--- config.mk ---
export PLATFORM = asap7
export DESIGN_NAME = lsu_unit
export DESIGN_NICKNAME = d
export VERILOG_FILES = /design/src/rtl/lsu_pkg.sv /design/src/rtl/lsu_lane_align.sv /design/src/rtl/lsu_unit.sv
export SDC_FILE = /design/constraint.sdc
export NUM_CORES = 1
export LEC_CHECK = 0
export BUFFER_PORTS_ARGS = -buffer_cell BUFx2_ASAP7_75t_R
export CAP_MARGIN = 20
export CELL_PAD_IN_SITES_DETAIL_PLACEMENT = 0
export CELL_PAD_IN_SITES_GLOBAL_PLACEMENT = 1
export CORE_MARGIN = 0.75
export CORE_UTILIZATION = 41
export CORNER = TC
export DETAILED_ROUTE_END_ITERATION = 12
export GPL_ROUTABILITY_DRIVEN = 0
export PLACE_DENSITY = 0.85
export SYNTH_ARGS = -nofsm -noshare
export SYNTH_HDL_FRONTEND = slang
export SYNTH_HIERARCHICAL = 1
export SYNTH_MINIMUM_KEEP_SIZE = 0
export SYNTH_SLANG_ARGS = --single-unit
--- constraint.sdc ---
# times in ps, capacitances in fF
create_clock -name clk -period 380 [get_ports clk]
set_input_delay 0 -clock clk [delete_from_list [all_inputs] [get_ports clk]]
set_output_delay 0 -clock clk [all_outputs]
set_load 5 [all_outputs]
--- src/rtl/lsu_pkg.sv ---
// Shared constants for the load/store unit: FSM encodings, funct3 access codes, byte enables.
package lsu_pkg;

   localparam logic [1:0] ST_IDLE = 2'd0;
   localparam logic [1:0] ST_REQ  = 2'd1;
   localparam logic [1:0] ST_DONE = 2'd2;

   localparam logic [2:0] F3_B  = 3'b000;
   localparam logic [2:0] F3_H  = 3'b001;
   localparam logic [2:0] F3_W  = 3'b010;
   localparam logic [2:0] F3_BU = 3'b100;
   localparam logic [2:0] F3_HU = 3'b101;

   localparam logic [3:0] BE_NONE = 4'b0000;
   localparam logic [3:0] BE_B0   = 4'b0001;
   localparam logic [3:0] BE_H0   = 4'b0011;
   localparam logic [3:0] BE_H1   = 4'b1100;
   localparam logic [3:0] BE_W    = 4'b1111;

   function automatic logic f3_legal(input logic [2:0] f3, input logic [1:0] off);
      logic ok;
      ok = 1'b0;
      case (f3)
         F3_B, F3_BU: ok = 1'b1;
         F3_H, F3_HU: ok = ~off[0];
         F3_W:        ok = (off == 2'b00);
         default:     ok = 1'b0;
      endcase
      return ok;
   endfunction

endpackage

--- src/rtl/lsu_lane_align.sv ---
// Combinational lane logic: store byte-enable/data packing, legality check, load lane select and extension.
// Zero latency; no flow control of its own.
module lsu_lane_align
   import lsu_pkg::*;
#(
   parameter int DATAWIDTH = 32
) (
   input  logic [2:0]           funct3,
   input  logic [1:0]           offset,
   input  logic [DATAWIDTH-1:0] store_data,
   output logic [3:0]           be,
   output logic [DATAWIDTH-1:0] wdata,
   output logic                 legal,
   input  logic [2:0]           ld_funct3,
   input  logic [1:0]           ld_offset,
   input  logic [DATAWIDTH-1:0] rdata,
   output logic [DATAWIDTH-1:0] load_ext
);

   logic [7:0]  ld_byte;
   logic [15:0] ld_half;

   assign legal = f3_legal(funct3, offset);

   always_comb begin
      be    = BE_NONE;
      wdata = store_data;
      case (funct3[1:0])
         2'b00: begin
            be    = BE_B0 << offset;
            wdata = {4{store_data[7:0]}};
         end
         2'b01: begin
            be    = offset[1] ? BE_H1 : BE_H0;
            wdata = {2{store_data[15:0]}};
         end
         default: begin
            be    = BE_W;
            wdata = store_data;
         end
      endcase
   end

   always_comb begin
      ld_byte = rdata[7:0];
      case (ld_offset)
         2'd0:    ld_byte = rdata[7:0];
         2'd1:    ld_byte = rdata[15:8];
         2'd2:    ld_byte = rdata[23:16];
         default: ld_byte = rdata[31:24];
      endcase
      ld_half = ld_offset[1] ? rdata[31:16] : rdata[15:0];
   end

   always_comb begin
      load_ext = rdata;
      case (ld_funct3)
         F3_B:    load_ext = {{24{ld_byte[7]}}, ld_byte};
         F3_BU:   load_ext = {24'd0, ld_byte};
         F3_H:    load_ext = {{16{ld_half[15]}}, ld_half};
         F3_HU:   load_ext = {16'd0, ld_half};
         default: load_ext = rdata;
      endcase
   end

endmodule

--- src/rtl/lsu_unit.sv ---
// Load/store unit: IDLE->REQ->DONE req/ready access to data memory; min 3-cycle latency, +1 per mem_ready=0 cycle.
// Stalls the core while an access is outstanding; LSU_TIMEOUT_EN adds a bounded wait that aborts with addr_err.
module lsu_unit
   import lsu_pkg::*;
#(
   parameter int DATAWIDTH      = 32,
   parameter int TIMEOUT_CYCLES = 255
) (
   input  logic                 clk,
   input  logic                 rst_n,
   input  logic                 MemRead,
   input  logic                 MemWrite,
   input  logic [2:0]           funct3,
   input  logic [DATAWIDTH-1:0] addr,
   input  logic [DATAWIDTH-1:0] storeData,
   output logic                 mem_req,
   output logic                 mem_we,
   output logic [DATAWIDTH-1:0] mem_addr,
   output logic [3:0]           mem_be,
   output logic [DATAWIDTH-1:0] mem_wdata,
   input  logic                 mem_ready,
   input  logic [DATAWIDTH-1:0] mem_rdata,
   output logic                 stall,
   output logic [DATAWIDTH-1:0] loadData,
   output logic                 loadValid,
   output logic                 addr_err
);

   if (DATAWIDTH != 32 || TIMEOUT_CYCLES < 1) begin : g_bad_cfg
      $error("lsu_unit: DATAWIDTH must be 32 and TIMEOUT_CYCLES >= 1");
   end

   logic [1:0]           state;
   logic                 ld_op;
   logic [2:0]           ld_f3;
   logic [1:0]           ld_off;
   logic [3:0]           be;
   logic [DATAWIDTH-1:0] wdata;
   logic [DATAWIDTH-1:0] load_ext;
   logic                 legal;
   logic                 access;

   assign access = MemRead | MemWrite;

   lsu_lane_align #(.DATAWIDTH(DATAWIDTH)) u_align (
      .funct3     (funct3),
      .offset     (addr[1:0]),
      .store_data (storeData),
      .be         (be),
      .wdata      (wdata),
      .legal      (legal),
      .ld_funct3  (ld_f3),
      .ld_offset  (ld_off),
      .rdata      (mem_rdata),
      .load_ext   (load_ext)
   );

`ifdef LSU_TIMEOUT_EN
   localparam int TW = ($clog2(TIMEOUT_CYCLES + 1) > 8) ? $clog2(TIMEOUT_CYCLES + 1) : 8;
   logic [TW-1:0] tmo_cnt;
   logic          tmo_hit;

   // Fires on the edge that ends the TIMEOUT_CYCLES-th ready-low REQ cycle.
   assign tmo_hit = (state == ST_REQ) && !mem_ready && (tmo_cnt == TW'(TIMEOUT_CYCLES - 1));

   always_ff @(posedge clk or negedge rst_n) begin
      if (!rst_n) begin
         tmo_cnt <= '0;
      end else if (state != ST_REQ) begin
         tmo_cnt <= '0;
      end else if (!mem_ready) begin
         tmo_cnt <= tmo_cnt + 1'b1;
      end
   end
`endif

   // An illegal access never stalls: it is dropped and flagged instead.
   always_comb begin
      stall = 1'b0;
      case (state)
         ST_IDLE: stall = access & legal;
         ST_REQ:  stall = 1'b1;
         default: stall = 1'b0;
      endcase
   end

   always_ff @(posedge clk or negedge rst_n) begin
      if (!rst_n) begin
         state     <= ST_IDLE;
         mem_req   <= 1'b0;
         mem_we    <= 1'b0;
         mem_addr  <= '0;
         mem_be    <= BE_NONE;
         mem_wdata <= '0;
         loadData  <= '0;
         loadValid <= 1'b0;
         addr_err  <= 1'b0;
         ld_op     <= 1'b0;
         ld_f3     <= F3_W;
         ld_off    <= 2'b00;
      end else begin
         loadValid <= 1'b0;
         addr_err  <= 1'b0;
         case (state)
            ST_IDLE: begin
               if (access) begin
                  if (legal) begin
                     mem_req   <= 1'b1;
                     mem_we    <= MemWrite;
                     mem_addr  <= {addr[DATAWIDTH-1:2], 2'b00};
                     mem_be    <= be;
                     mem_wdata <= wdata;
                     ld_op     <= MemRead & ~MemWrite;
                     ld_f3     <= funct3;
                     ld_off    <= addr[1:0];
                     state     <= ST_REQ;
                  end else begin
                     addr_err <= 1'b1;
                  end
               end
            end
            ST_REQ: begin
               if (mem_ready) begin
                  mem_req <= 1'b0;
                  mem_we  <= 1'b0;
                  if (ld_op) begin
                     loadData  <= load_ext;
                     loadValid <= 1'b1;
                  end
                  state <= ST_DONE;
               end
`ifdef LSU_TIMEOUT_EN
               else if (tmo_hit) begin
                  mem_req  <= 1'b0;
                  mem_we   <= 1'b0;
                  addr_err <= 1'b1;
                  loadData <= '0;
                  state    <= ST_DONE;
               end
`endif
            end
            default: begin
               state <= ST_IDLE;
            end
         endcase
      end
   end

endmodule

* Word-level counts from Yosys, hierarchy flattened
Index checks and enable logic that the tools add are counted.
** Storage, ports and cells
- Register bits :: 110
** Cells by class
- Bitwise operators :: 5
- Reductions and logical operators :: 13
- Multiplexer cells :: 25
- Shifts and indexed selects :: 1
- Equal/unequal tests :: 14
** Operators with widths (number)
- $pmux 32 s4 :: 1
- $pmux 32 s2 :: 1
- $pmux 8 s3 :: 1
- $mux 16 :: 1
- $eq 3x3->1 const B :: 4
- $mux 1 :: 11
- $reduce_and 3->1 :: 3
- $logic_not 2->1 :: 4
- $pmux 4 s2 :: 1
- $eq 2x1->1 const B :: 3
- $eq 3x1->1 const B :: 2
- $logic_not 3->1 :: 2
- $mux 2 :: 3
- $ne 2x2->1 const B :: 3
- $pmux 1 s2 :: 3
- $mux 4 :: 1
- $pmux 2 s2 :: 1
- $reduce_and 4->1 :: 1
- $reduce_or 2->1 :: 2
- $shl 1x2->4 const A :: 1
- $eq 3x2->1 const B :: 1
- $pmux 1 s3 :: 1
- $and 1x1->1 :: 2
- $eq 2x2->1 const B :: 1
- 3 further kinds :: 4

* Logic depth before layout (Yosys ltp)
Gate-level depths: netlist of run 1.
- Depth after elaboration :: 6
- Depth in mapped cells :: 9
- Gate-level depth less buffers :: 7

* Modules after synthesis
The synthesis of run 1 kept the hierarchy.
** Modules (own cells, without submodules)
- lsu_unit :: area an instance 72.871 µm², cells an instance 487, sequential area each 41.699 µm², instances 1
- lsu_lane_align :: area an instance 20.339 µm², cells an instance 217, sequential area each 0.000 µm², instances 1

* Worst setup path before layout of run 1
Ideal clock, no wire load.
- Kind :: register to register
- From :: register ld_f3[0]
- To :: register loadData[22]
- Path slack :: 86.5 ps
- Setup time :: 18.9 ps
- Arrival :: 274.6 ps
- Buffers on the path :: 2
- Stages on the path, launching flop included :: 9
- Period minus slack after synthesis :: 293.5 ps
- Cell sequence :: DFFASRHQNx1 INVx1 BUFx2 AND2x2 AND3x2 BUFx3 OR3x1 AND5x1 AO21x2
** On the way
- Word-level cells in the longest chain between the ends :: 2
** Ends and longest elaborated chain
- start: declaration :: RTL line lsu_unit.sv:35 : logic [2:0] ld_f3;
- start signal: assignment :: RTL line lsu_unit.sv:114 : ld_f3 <= funct3;
- $eq 3x3->1 (tied with other cells) :: RTL line lsu_lane_align.sv:57 : case (ld_funct3)
- $pmux 32 s4 (*) :: RTL line lsu_lane_align.sv:57
- named net load_ext[22] :: RTL line lsu_unit.sv:39 : logic [DATAWIDTH-1:0] load_ext;
- end signal: assignment :: RTL line lsu_unit.sv:127 : loadData <= load_ext;
- end: declaration :: RTL line lsu_unit.sv:24 : output logic [DATAWIDTH-1:0] loadData,
Mark *: on every way through the listed nets, which the timed path passes. The rest lies on a longest branch.
A chain may end at the register's enable or synchronous reset.

* Final worst setup path of run 1
- From :: register state[0]
- To :: output stall
** On the way
- Word-level cells in the longest chain between the ends :: 2
** Ends and longest elaborated chain
- start: declaration :: RTL line lsu_unit.sv:33 : logic [1:0] state;
- start signal: assignment :: RTL line lsu_unit.sv:89 : state <= ST_IDLE;
- start signal: assignment :: RTL line lsu_unit.sv:116 : state <= ST_REQ;
- start signal: assignment :: RTL line lsu_unit.sv:130 : state <= ST_DONE;
- $eq 2x1->1 or $logic_not 2->1 (tied branches) :: RTL line lsu_unit.sv:80 : case (state)
- $pmux 1 s2 (*) :: RTL line lsu_unit.sv:80
- end: declaration :: RTL line lsu_unit.sv:23 : output logic stall,
Mark *: on every way between the ends. The rest lies on a longest branch, timed or not.

==> impl_metrics.yaml, run 1 <==
cts:
  cts_setup_buffers: 0
  cts_tree: "done"
  cts-buffers-inserted: 9
  clock_path_buffers: 2
  clock_latency_on_the_worst_skew_pair_ps: 68
  cts.htree.levels: 3
  cts.sinks: 110
  holdBufCountCts: 185
  worst_setup_hold_path_clk_slew_ps: 32
  clockRootBuffer: "BUFx4_ASAP7_75t_R"
pwr:
  max-vdd-ir-drop_uv: 4520
  power_density_over_the_cells_nw_per_um2: 14500
  power.leakage_uw: 0.0912
setup_path:
  start_to_end_type_of_the_worst_setup_path: "flop to primary output"
  critical_path.max_fanout: 46
  worstSetupStartpointType: "flop"
  crit_required_ps: 380
  setup.worst_path.end_class: "primary output"
  worst-r2r-cell-count: 5
  arrival_ps: 351
routing:
  wirelength_m2_um: 873
  wl_m3_um: 1210
  drt-vias-per-instance: 6.58
  drt_first_iter_violations: 248
  drcViolationCount: 0
  wire_per_inst_um: 1.92
  detailed_routing_iteration_count_for_the_pre_antenna_repair_pass: 4
  route.antenna.remaining_nets: 0
  route.m4.wl_um: 274
  vias: 8421
  routed_wl_um: 2460
logic_synthesis:
  asyncSetResetFlopFracSynth_pct: 100
  ys_types: 36
  synth_top_cell_by_area: "DFFASRHQNx1_ASAP7_75t_R"
  synth_top_flop_cell: "DFFASRHQNx1_ASAP7_75t_R"
  synth_cell_count_leaders: "INVx1_ASAP7_75t_R, DFFASRHQNx1_ASAP7_75t_R, AO21x2_ASAP7_75t_R"
  netlist_instances: 704
  synth.ff_latch_count: 110
  yosysTopAreaCellShare_pct: 44.7
  syn-mean-instance-area_um2: 0.132
  synthMostInstantiatedCell: "INVx1_ASAP7_75t_R"
  cell_types_with_the_largest_area_share_after_synthesis: "DFFASRHQNx1_ASAP7_75t_R, AO21x2_ASAP7_75t_R, AO21x1_ASAP7_75t_R"
  yosysSeqAreaShare_pct: 44.7
  ys_warn_count: 33
  mappedNetlistArea_um2: 93.2
hold_path:
  min_path_cells: 6
  hp-class: "input pin to flop"
sta:
  whs_ps: 3.44
  final.period_utilization_pct: 92.3
  totalNegativeSetupSlack_ps: 0
  worst_slew_margin_rel_pct: 24.8
  finalHoldViolations: 0
  fin_worst_skew_ps: 4.44
  rsz0062_at_grt: "no"
  period_needed_ps: 351
  fmax_mhz: 2850
  slew_viol_final: 0
  count_of_final_setup_violators: 0
  timing_worst_slew_pin_value_ps: 241
  worst_setup_slack_final_ps: 29.2
floorplan:
  area_enclosed_by_the_die_boundary_um2: 275
  core_area_um2: 224
  rows: 55
  die-width_um: 16.6
  die_height_um: 16.6
  initial_standard_cell_utilization_of_the_core_pct: 41.7
  io-pin-count: 209
layout:
  layout-drive-gt1-share_pct: 50.9
  diodes: 0
  area_growth_pct: 36.6
  postLayoutCellArea_um2: 127
  final_util_pct: 56.9
  nets: 1268
  n_fill_cell: 1251
global_routing:
  grt_first_pass_wirelength_um: 3950
  gr-usage-all-layers_pct: 10.9
  globalRouteOverflowTotal: 0
  grt_max_degree: 76
  first_global_vias: 7992
place:
  placement.io_buffers: 206
  place_ws_ps: 75.2
  placedInstanceArea_um2: 112
  place_hpwl_um: 1630
run_status:
  status: "completed"
flow_run:
  max-cap-violations: 0
[layer usage]
layer / track usage (%) / vias to the layer above / share of wire, %
M4: 3.15 / 147 / 11
M6: 0 / 0 / 0
M5: 3.57 / 0 / 4.2
M3: 22.2 / 664 / 49
M1: - / 3192 / -
M2: 24.7 / 4418 / 35
M7: 0 / - / 0
[registers in the layout (all words and copies together) (netlist names)]
register	flops
mem_req	1
loadData	32
addr_err	1
ld_f3	3
mem_we	1
loadValid	1
mem_addr	30
mem_be	4
ld_op	1
state	2
mem_wdata	32
ld_off	2
[kinds of logic after synthesis]
family / after synthesis / share of synthesized area [%]
other cells: 2 / 0.0939
simple gates: 198 / 19.9
flops: 110 / 44.7
compound gates: 206 / 22.9
buf+inv: 188 / 12.3
[cells in the final DEF (no fill, tap or decap), types with 4 or more instances in the layout]
| cell type | count |
|---|---|
| BUFx10_ASAP7_75t_R | 4 |
| AND5x1_ASAP7_75t_R | 32 |
| OR3x1_ASAP7_75t_R | 25 |
| OA21x2_ASAP7_75t_R | 15 |
| INVx1_ASAP7_75t_R | 119 |
| BUFx4_ASAP7_75t_R | 9 |
| AOI211x1_ASAP7_75t_R | 5 |
| TIEHIx1_ASAP7_75t_R | 110 |
| BUFx2_ASAP7_75t_R | 390 |
| DFFASRHQNx1_ASAP7_75t_R | 110 |
| AO21x2_ASAP7_75t_R | 79 |
| OA211x2_ASAP7_75t_R | 9 |
| AO221x2_ASAP7_75t_R | 5 |
| AO221x1_ASAP7_75t_R | 9 |
| AND3x1_ASAP7_75t_R | 73 |
| BUFx3_ASAP7_75t_R | 12 |
| AND2x2_ASAP7_75t_R | 54 |
| AO21x1_ASAP7_75t_R | 74 |
[power by group]
part / switching (uW) / internal, uW
combinational: 620 / 460
sequential: 44.4 / 517
clock: 126 / 74.8
[final timing paths]
check	from	end	slack (ps)
min reg2reg	mem_req	mem_req	62
max reg2reg	state[0]	mem_wdata[5]	48
max	state[0]	stall	29
min in group asynchronous	rst_n	ld_f3[1]	13
max in group asynchronous	rst_n	loadData[31]	283
min	MemRead	ld_op	3
[through the flow]
step | power [uW] | std cells
3_3_place_gp | 1590 | 1077
5_1_grt | 1910 | 1279
6_report | 1840 | 1279
3_5_place_dp | 1600 | 1077
2_1_floorplan | 1380 | 814
4_1_cts | 1840 | 1278
[critical path, cell delays in order (launching register included)]
cell and delay (ps):
DFFASRHQNx1_ASAP7_75t_R 84, AND3x4_ASAP7_75t_R 42, NAND2x2_ASAP7_75t_R 46, BUFx10_ASAP7_75t_R 54, OAI21x1_ASAP7_75t_R 18, BUFx2_ASAP7_75t_R 30
[final cells by class]
class                           count  area, um^2  share of cell area [%]
Multi-Input combinational cell    404        39.9                    31.4
Tie cell                          112        4.90                    3.85
Tap cell                          110        3.21                    2.52
Clock inverter                      5       0.773                   0.607
Clock buffer                       11        1.33                    1.04
Inverter                          122        5.41                    4.25
Timing Repair Buffer              405        30.1                    23.6
Sequential cell                   110        41.7                    32.8
No activity file was read; power rests on OpenSTA's default activity.
==> run 2, diff against run 1 <==
==> constraint.sdc (replaced) <==
# times in ps, capacitances in fF
create_clock -name clk -period 380 [get_ports clk]
set_input_delay 114 -clock clk [delete_from_list [all_inputs] [get_ports clk]]
set_output_delay 114 -clock clk [all_outputs]
set_load 5 [all_outputs]
==> run 2 against run 1 <==
  * The flow now finishes with violations (negative setup slack)
  * Design area shrank 10%
  * Sequential share of layout area grew 3.7 points
  * Critical path depth grew 3
  * Setup slack lost 38 ps
  * Clock power down 11%
  * Hold slack improved by 53 ps
  * Critical endpoint unchanged
==> impl_metrics.yaml, run 2 (synthesized netlist as in run 1, its figures left out) <==
routing:
  route.antenna.remaining_nets: 0
  drt-vias-per-instance: 6.92
  drcViolationCount: 0
  route.m4.wl_um: 254
  wirelength_m2_um: 879
  wire_per_inst_um: 2.09
  detailed_routing_iteration_count_for_the_pre_antenna_repair_pass: 4
  vias: 7622
  routed_wl_um: 2310
  wl_m3_um: 1040
  drt_first_iter_violations: 211
layout:
  layout_commonest_cell: "BUFx2_ASAP7_75t_R"
  nets: 1092
  n_fill_cell: 1304
  layout.cells.most_common_list: "BUFx2_ASAP7_75t_R, INVx1_ASAP7_75t_R, DFFASRHQNx1_ASAP7_75t_R, TIEHIx1_ASAP7_75t_R, AO21x2_ASAP7_75t_R"
  finish.cell_count_without_fillers: 1102
  largest_registers: "loadData: 32 flops, mem_wdata: 32 flops, mem_addr: 30 flops"
  diodes: 0
  final-seq-area_um2: 41.7
  layout-drive-gt1-share_pct: 42.1
  area_growth_pct: 22.7
  multiInputGateArea_um2: 39.9
setup_path:
  critical_path.max_fanout: 2
  setup.worst_path.end_class: "primary output"
  crit_required_ps: 266
  cp_slowest_stage_delay_ps: 32
  crit_buf_inv: 2
  worst_path_max_delay_cell: "AND3x4_ASAP7_75t_R"
  r2r_start: "ld_off[0]"
  critPathMostFrequentCell: "OAI21x1_ASAP7_75t_R"
  r2r_slack_ps: 42
  timing.critical_path.cells: "BUFx12f > OR3x1 > AO21x1 > OAI21x1 > AND3x4 > NAND2x2 > OAI21x1 > BUFx3"
  critPathTopFamily: "simple AND/OR/NAND/NOR gates"
  worstSetupStartpointType: "input pin"
  start_to_end_type_of_the_worst_setup_path: "input pin to primary output"
  timing.rr.end: "loadData[8]"
  arrival_ps: 275
  worst-r2r-cell-count: 7
floorplan:
  area_enclosed_by_the_die_boundary_um2: 275
  rows: 55
  core_area_um2: 224
  io-pin-count: 209
  initial_standard_cell_utilization_of_the_core_pct: 41.7
  die_height_um: 16.6
  die-width_um: 16.6
global_routing:
  grt_first_pass_wirelength_um: 3600
  grt_max_degree: 76
  gr-usage-all-layers_pct: 10.1
  first_global_vias: 6964
  globalRouteOverflowTotal: 0
cts:
  clockRootBuffer: "BUFx4_ASAP7_75t_R"
  cts_tree: "done"
  cts.sinks: 110
  clock_latency_on_the_worst_skew_pair_ps: 68
  cts.htree.levels: 3
  clock_path_buffers: 2
  cts-buffers-inserted: 9
  worst_setup_hold_path_clk_slew_ps: 31
sta:
  rsz0062_at_grt: "yes"
  totalNegativeSetupSlack_ps: -8.56
  finalHoldViolations: 0
  whs_ps: 56.2
  period_needed_ps: 389
  fmax_mhz: 2570
  count_of_final_setup_violators: 1
  worst_slew_margin_rel_pct: 26.6
  timing_worst_slew_pin_value_ps: 235
  final.period_utilization_pct: 102
  fin_worst_skew_ps: 5.42
  slew_viol_final: 0
  worst_setup_slack_final_ps: -8.56
place:
  dp_cells: 1085
  place_hpwl_um: 1650
  placement.io_buffers: 206
hold_path:
  hp-class: "input pin to asynchronous set/reset pin"
run_status:
  failed_checks: "negative setup slack"
  status: "complete, but fails checks"
pwr:
  power_density_over_the_cells_nw_per_um2: 15400
  max-vdd-ir-drop_uv: 4470
  power.leakage_uw: 0.0776
  power_uw: 1770
flow_run:
  max-cap-violations: 0
run 2: how the worst max path moves through the flow:
stage / cells past startpoint / end / startpoint / slack, ps
5_1_grt: 8 / stall / addr[0] / -14
2_1_floorplan: 7 / stall / funct3[2] / -3
3_5_place_dp: 8 / mem_wdata[5] / funct3[2] / -35
6_report: 8 / stall / addr[0] / -9
4_1_cts: 8 / stall / addr[0] / -11
3_3_place_gp: 8 / mem_wdata[5] / funct3[2] / -36
run 2: repair_timing:
action                                  CTS  global route
hold buffers                              0             0
resized for setup                        10             0
setup buffers                             1             1
gates cloned                              0             0
endpoints found under the setup margin    1             1
pin swaps                                 3             0
run 2: per-stage QoR:
step / area [um^2] / util [%] / setup WS, ps
floorplan: 98.3 / - / -3.49
global placement: 112 / 50.1 / -35.7
detailed placement: 112 / 50.1 / -35.0
CTS: 114 / 51.1 / -11.3
global route: 114 / 51.1 / -13.7
finish: 114 / 51.1 / -8.56
run 2: final cells by class:
class / count / area share [%]
clock inverter: 5 / 0.663
multi-input combinational: 404 / 34.9
clock buffer: 10 / 0.867
timing repair buffer: 229 / 15.3
tap: 110 / 2.80
sequential: 110 / 36.5
inverter: 122 / 4.73
tie: 112 / 4.28
run 2: per-layer routing:
layer / up-vias / GRT usage [%] / share of wire [%]
M1: 2839 / - / -
M2: 4062 / 23.8 / 38
M3: 575 / 18.7 / 45
M4: 146 / 3.25 / 11
M5: 0 / 3.90 / 5.6
M6: 0 / 0 / 0
M7: - / 0 / 0
run 2: power breakdown:
group          internal, uW  total, uW  leakage [uW]  switching, uW
Sequential              516        560        0.0184           43.7
Clock                  54.9        178       0.00183            123
Combinational           424       1030        0.0574            604
Total                   996       1770        0.0776            771
==> run 3, diff against run 2 <==
CELL_PAD_IN_SITES_DETAIL_PLACEMENT = unset   (was 0)
CELL_PAD_IN_SITES_GLOBAL_PLACEMENT = unset   (was 1)
CORE_UTILIZATION = 54   (was 41)
PLACE_DENSITY = 0.86   (was 0.85)
RECOVER_POWER = 100   (was unset)
clock period = 400 ps   (was 380 ps; I/O delays follow)
==> run 3 against run 2 <==
  * The flow now finishes without violations
  * Final cell count shrank 1.3%
  * Design area is 0.64% lower
  * Register-to-register slack improved by 30 ps
  * Hold slack improved by 5.7 ps
  * Setup slack gained 12 ps
  * Count of clock-buffer cells in the layout increased by 1
  * Highest routed layer unchanged
==> impl_metrics.yaml, run 3 (synthesized netlist as in run 1, its figures left out) <==
routing:
  drt_first_iter_violations: 242
  routed_wl_um: 2130
  drt-vias-per-instance: 7.12
  vias: 7749
  wire_per_inst_um: 1.96
  drcViolationCount: 0
  detailed_routing_iteration_count_for_the_pre_antenna_repair_pass: 7
  route.antenna.remaining_nets: 0
cts:
  clockRootBuffer: "BUFx4_ASAP7_75t_R"
  clock_path_buffers: 2
  holdBufCountCts: 0
  worst_setup_hold_path_clk_slew_ps: 31
  clock_latency_on_the_worst_skew_pair_ps: 68
  cts.htree.levels: 3
  cts.sinks: 110
  cts_tree: "done"
  cts-buffers-inserted: 9
sta:
  timing_worst_slew_pin_value_ps: 286
  period_needed_ps: 396
  totalNegativeSetupSlack_ps: 0
  fmax_mhz: 2520
  final.period_utilization_pct: 99.1
  finalHoldViolations: 0
  count_of_final_setup_violators: 0
  slew_viol_final: 0
  fin_worst_skew_ps: 5.04
  whs_ps: 61.9
  worst_slew_margin_rel_pct: 10.6
  rsz0062_at_grt: "yes"
setup_path:
  timing.critical_path.cells: "BUFx12f > OR3x1 > AO21x1 > OAI21x1 > AND3x4 > NAND2x2 > OAI21x1 > BUFx3"
  cp_slowest_stage_delay_ps: 32
  critPathMostFrequentCell: "OAI21x1_ASAP7_75t_R"
  worst_path_max_delay_cell: "AND3x4_ASAP7_75t_R"
  critPathTopFamily: "simple AND/OR/NAND/NOR gates"
  worst-r2r-cell-count: 8
  setup.worst_path.end_class: "primary output"
  arrival_ps: 276
  cp_num_cells: 8
  crit_required_ps: 280
  worstSetupStartpointType: "input pin"
  critical_path.max_fanout: 2
  start_to_end_type_of_the_worst_setup_path: "input pin to primary output"
  crit_buf_inv: 2
floorplan:
  rows: 48
  core_area_um2: 170
  die_height_um: 14.6
  initial_standard_cell_utilization_of_the_core_pct: 54.8
  die-width_um: 14.6
  area_enclosed_by_the_die_boundary_um2: 214
  io-pin-count: 209
pwr:
  max-vdd-ir-drop_uv: 3860
  power.leakage_uw: 0.0773
  power_density_over_the_cells_nw_per_um2: 14800
run_status:
  status: "completed"
layout:
  layout-drive-gt1-share_pct: 42.1
  area_growth_pct: 21.9
  nets: 1091
  multiInputGateArea_um2: 39.9
  largest_registers: "loadData: 32 flops, mem_wdata: 32 flops, mem_addr: 30 flops"
  layout_commonest_cell: "BUFx2_ASAP7_75t_R"
  final-seq-area_um2: 41.7
  layout.cells.most_common_list: "BUFx2_ASAP7_75t_R, INVx1_ASAP7_75t_R, DFFASRHQNx1_ASAP7_75t_R, TIEHIx1_ASAP7_75t_R, AO21x2_ASAP7_75t_R"
  n_fill_cell: 916
  diodes: 0
place:
  place_hpwl_um: 1560
  placement.io_buffers: 206
global_routing:
  first_global_vias: 6992
  gr-usage-all-layers_pct: 12.0
  grt_first_pass_wirelength_um: 3310
  globalRouteOverflowTotal: 0
  grt_max_degree: 74
hold_path:
  hp-class: "flop to flop"
  min_path_cells: 1
flow_run:
  max-cap-violations: 0
[run 3: worst paths after layout]
check	startpoint	end	slack, ps
min reg2reg	mem_req	mem_req	62
max	addr[0]	stall	4
max reg2reg	ld_off[1]	loadData[3]	71
min	mem_req	mem_req	62
max in group asynchronous	rst_n	mem_wdata[15]	167
min in group asynchronous	rst_n	loadData[17]	80
[run 3: what timing repair did]
item / CTS / global route
setup buffers: 1 / 0
hold endpoints to repair: 0 / 0
resized for setup: 7 / 3
endpoints found under the setup margin: 1 / 1
pin swaps: 3 / 0
[run 3: per-layer routing]
metal  vias up  routed length, um  global-route usage (%)
M1        2838                  -                       -
M2        4075                699                    27.9
M3         681                986                    22.9
M4         155                311                    4.32
M5           0                131                    4.35
M6           0                  0                       0
M7           -                  0                       0
[run 3: area by class of cell]
type	count	share of cell area, %
flip-flops and latches	110	36.7
tie cells	112	4.31
clock inverters	5	0.436
repair buffers	228	15.2
clock buffers	11	1.05
multi-input cells	404	35.1
inverters	122	4.76
well taps	96	2.46
[run 3: through the flow]
step                instance area [um^2]  total power [uW]  utilization [%]  worst slack (ps)  instances
floorplan                           98.2              1310                -              2.83        814
global placement                     112              1500             65.7             -7.95       1071
detailed placement                   112              1510             65.7             -8.28       1071
CTS                                  114              1680             66.8             0.122       1088
global route                         114              1730             66.8             -1.36       1088
finish                               114              1680             66.8              3.76       1088
[run 3: power breakdown]
part / internal [uW] / switching (uW) / total [uW]
registers: 491 / 42.8 / 534
logic: 400 / 572 / 972
clock network: 61.5 / 114 / 175
total: 952 / 729 / 1680
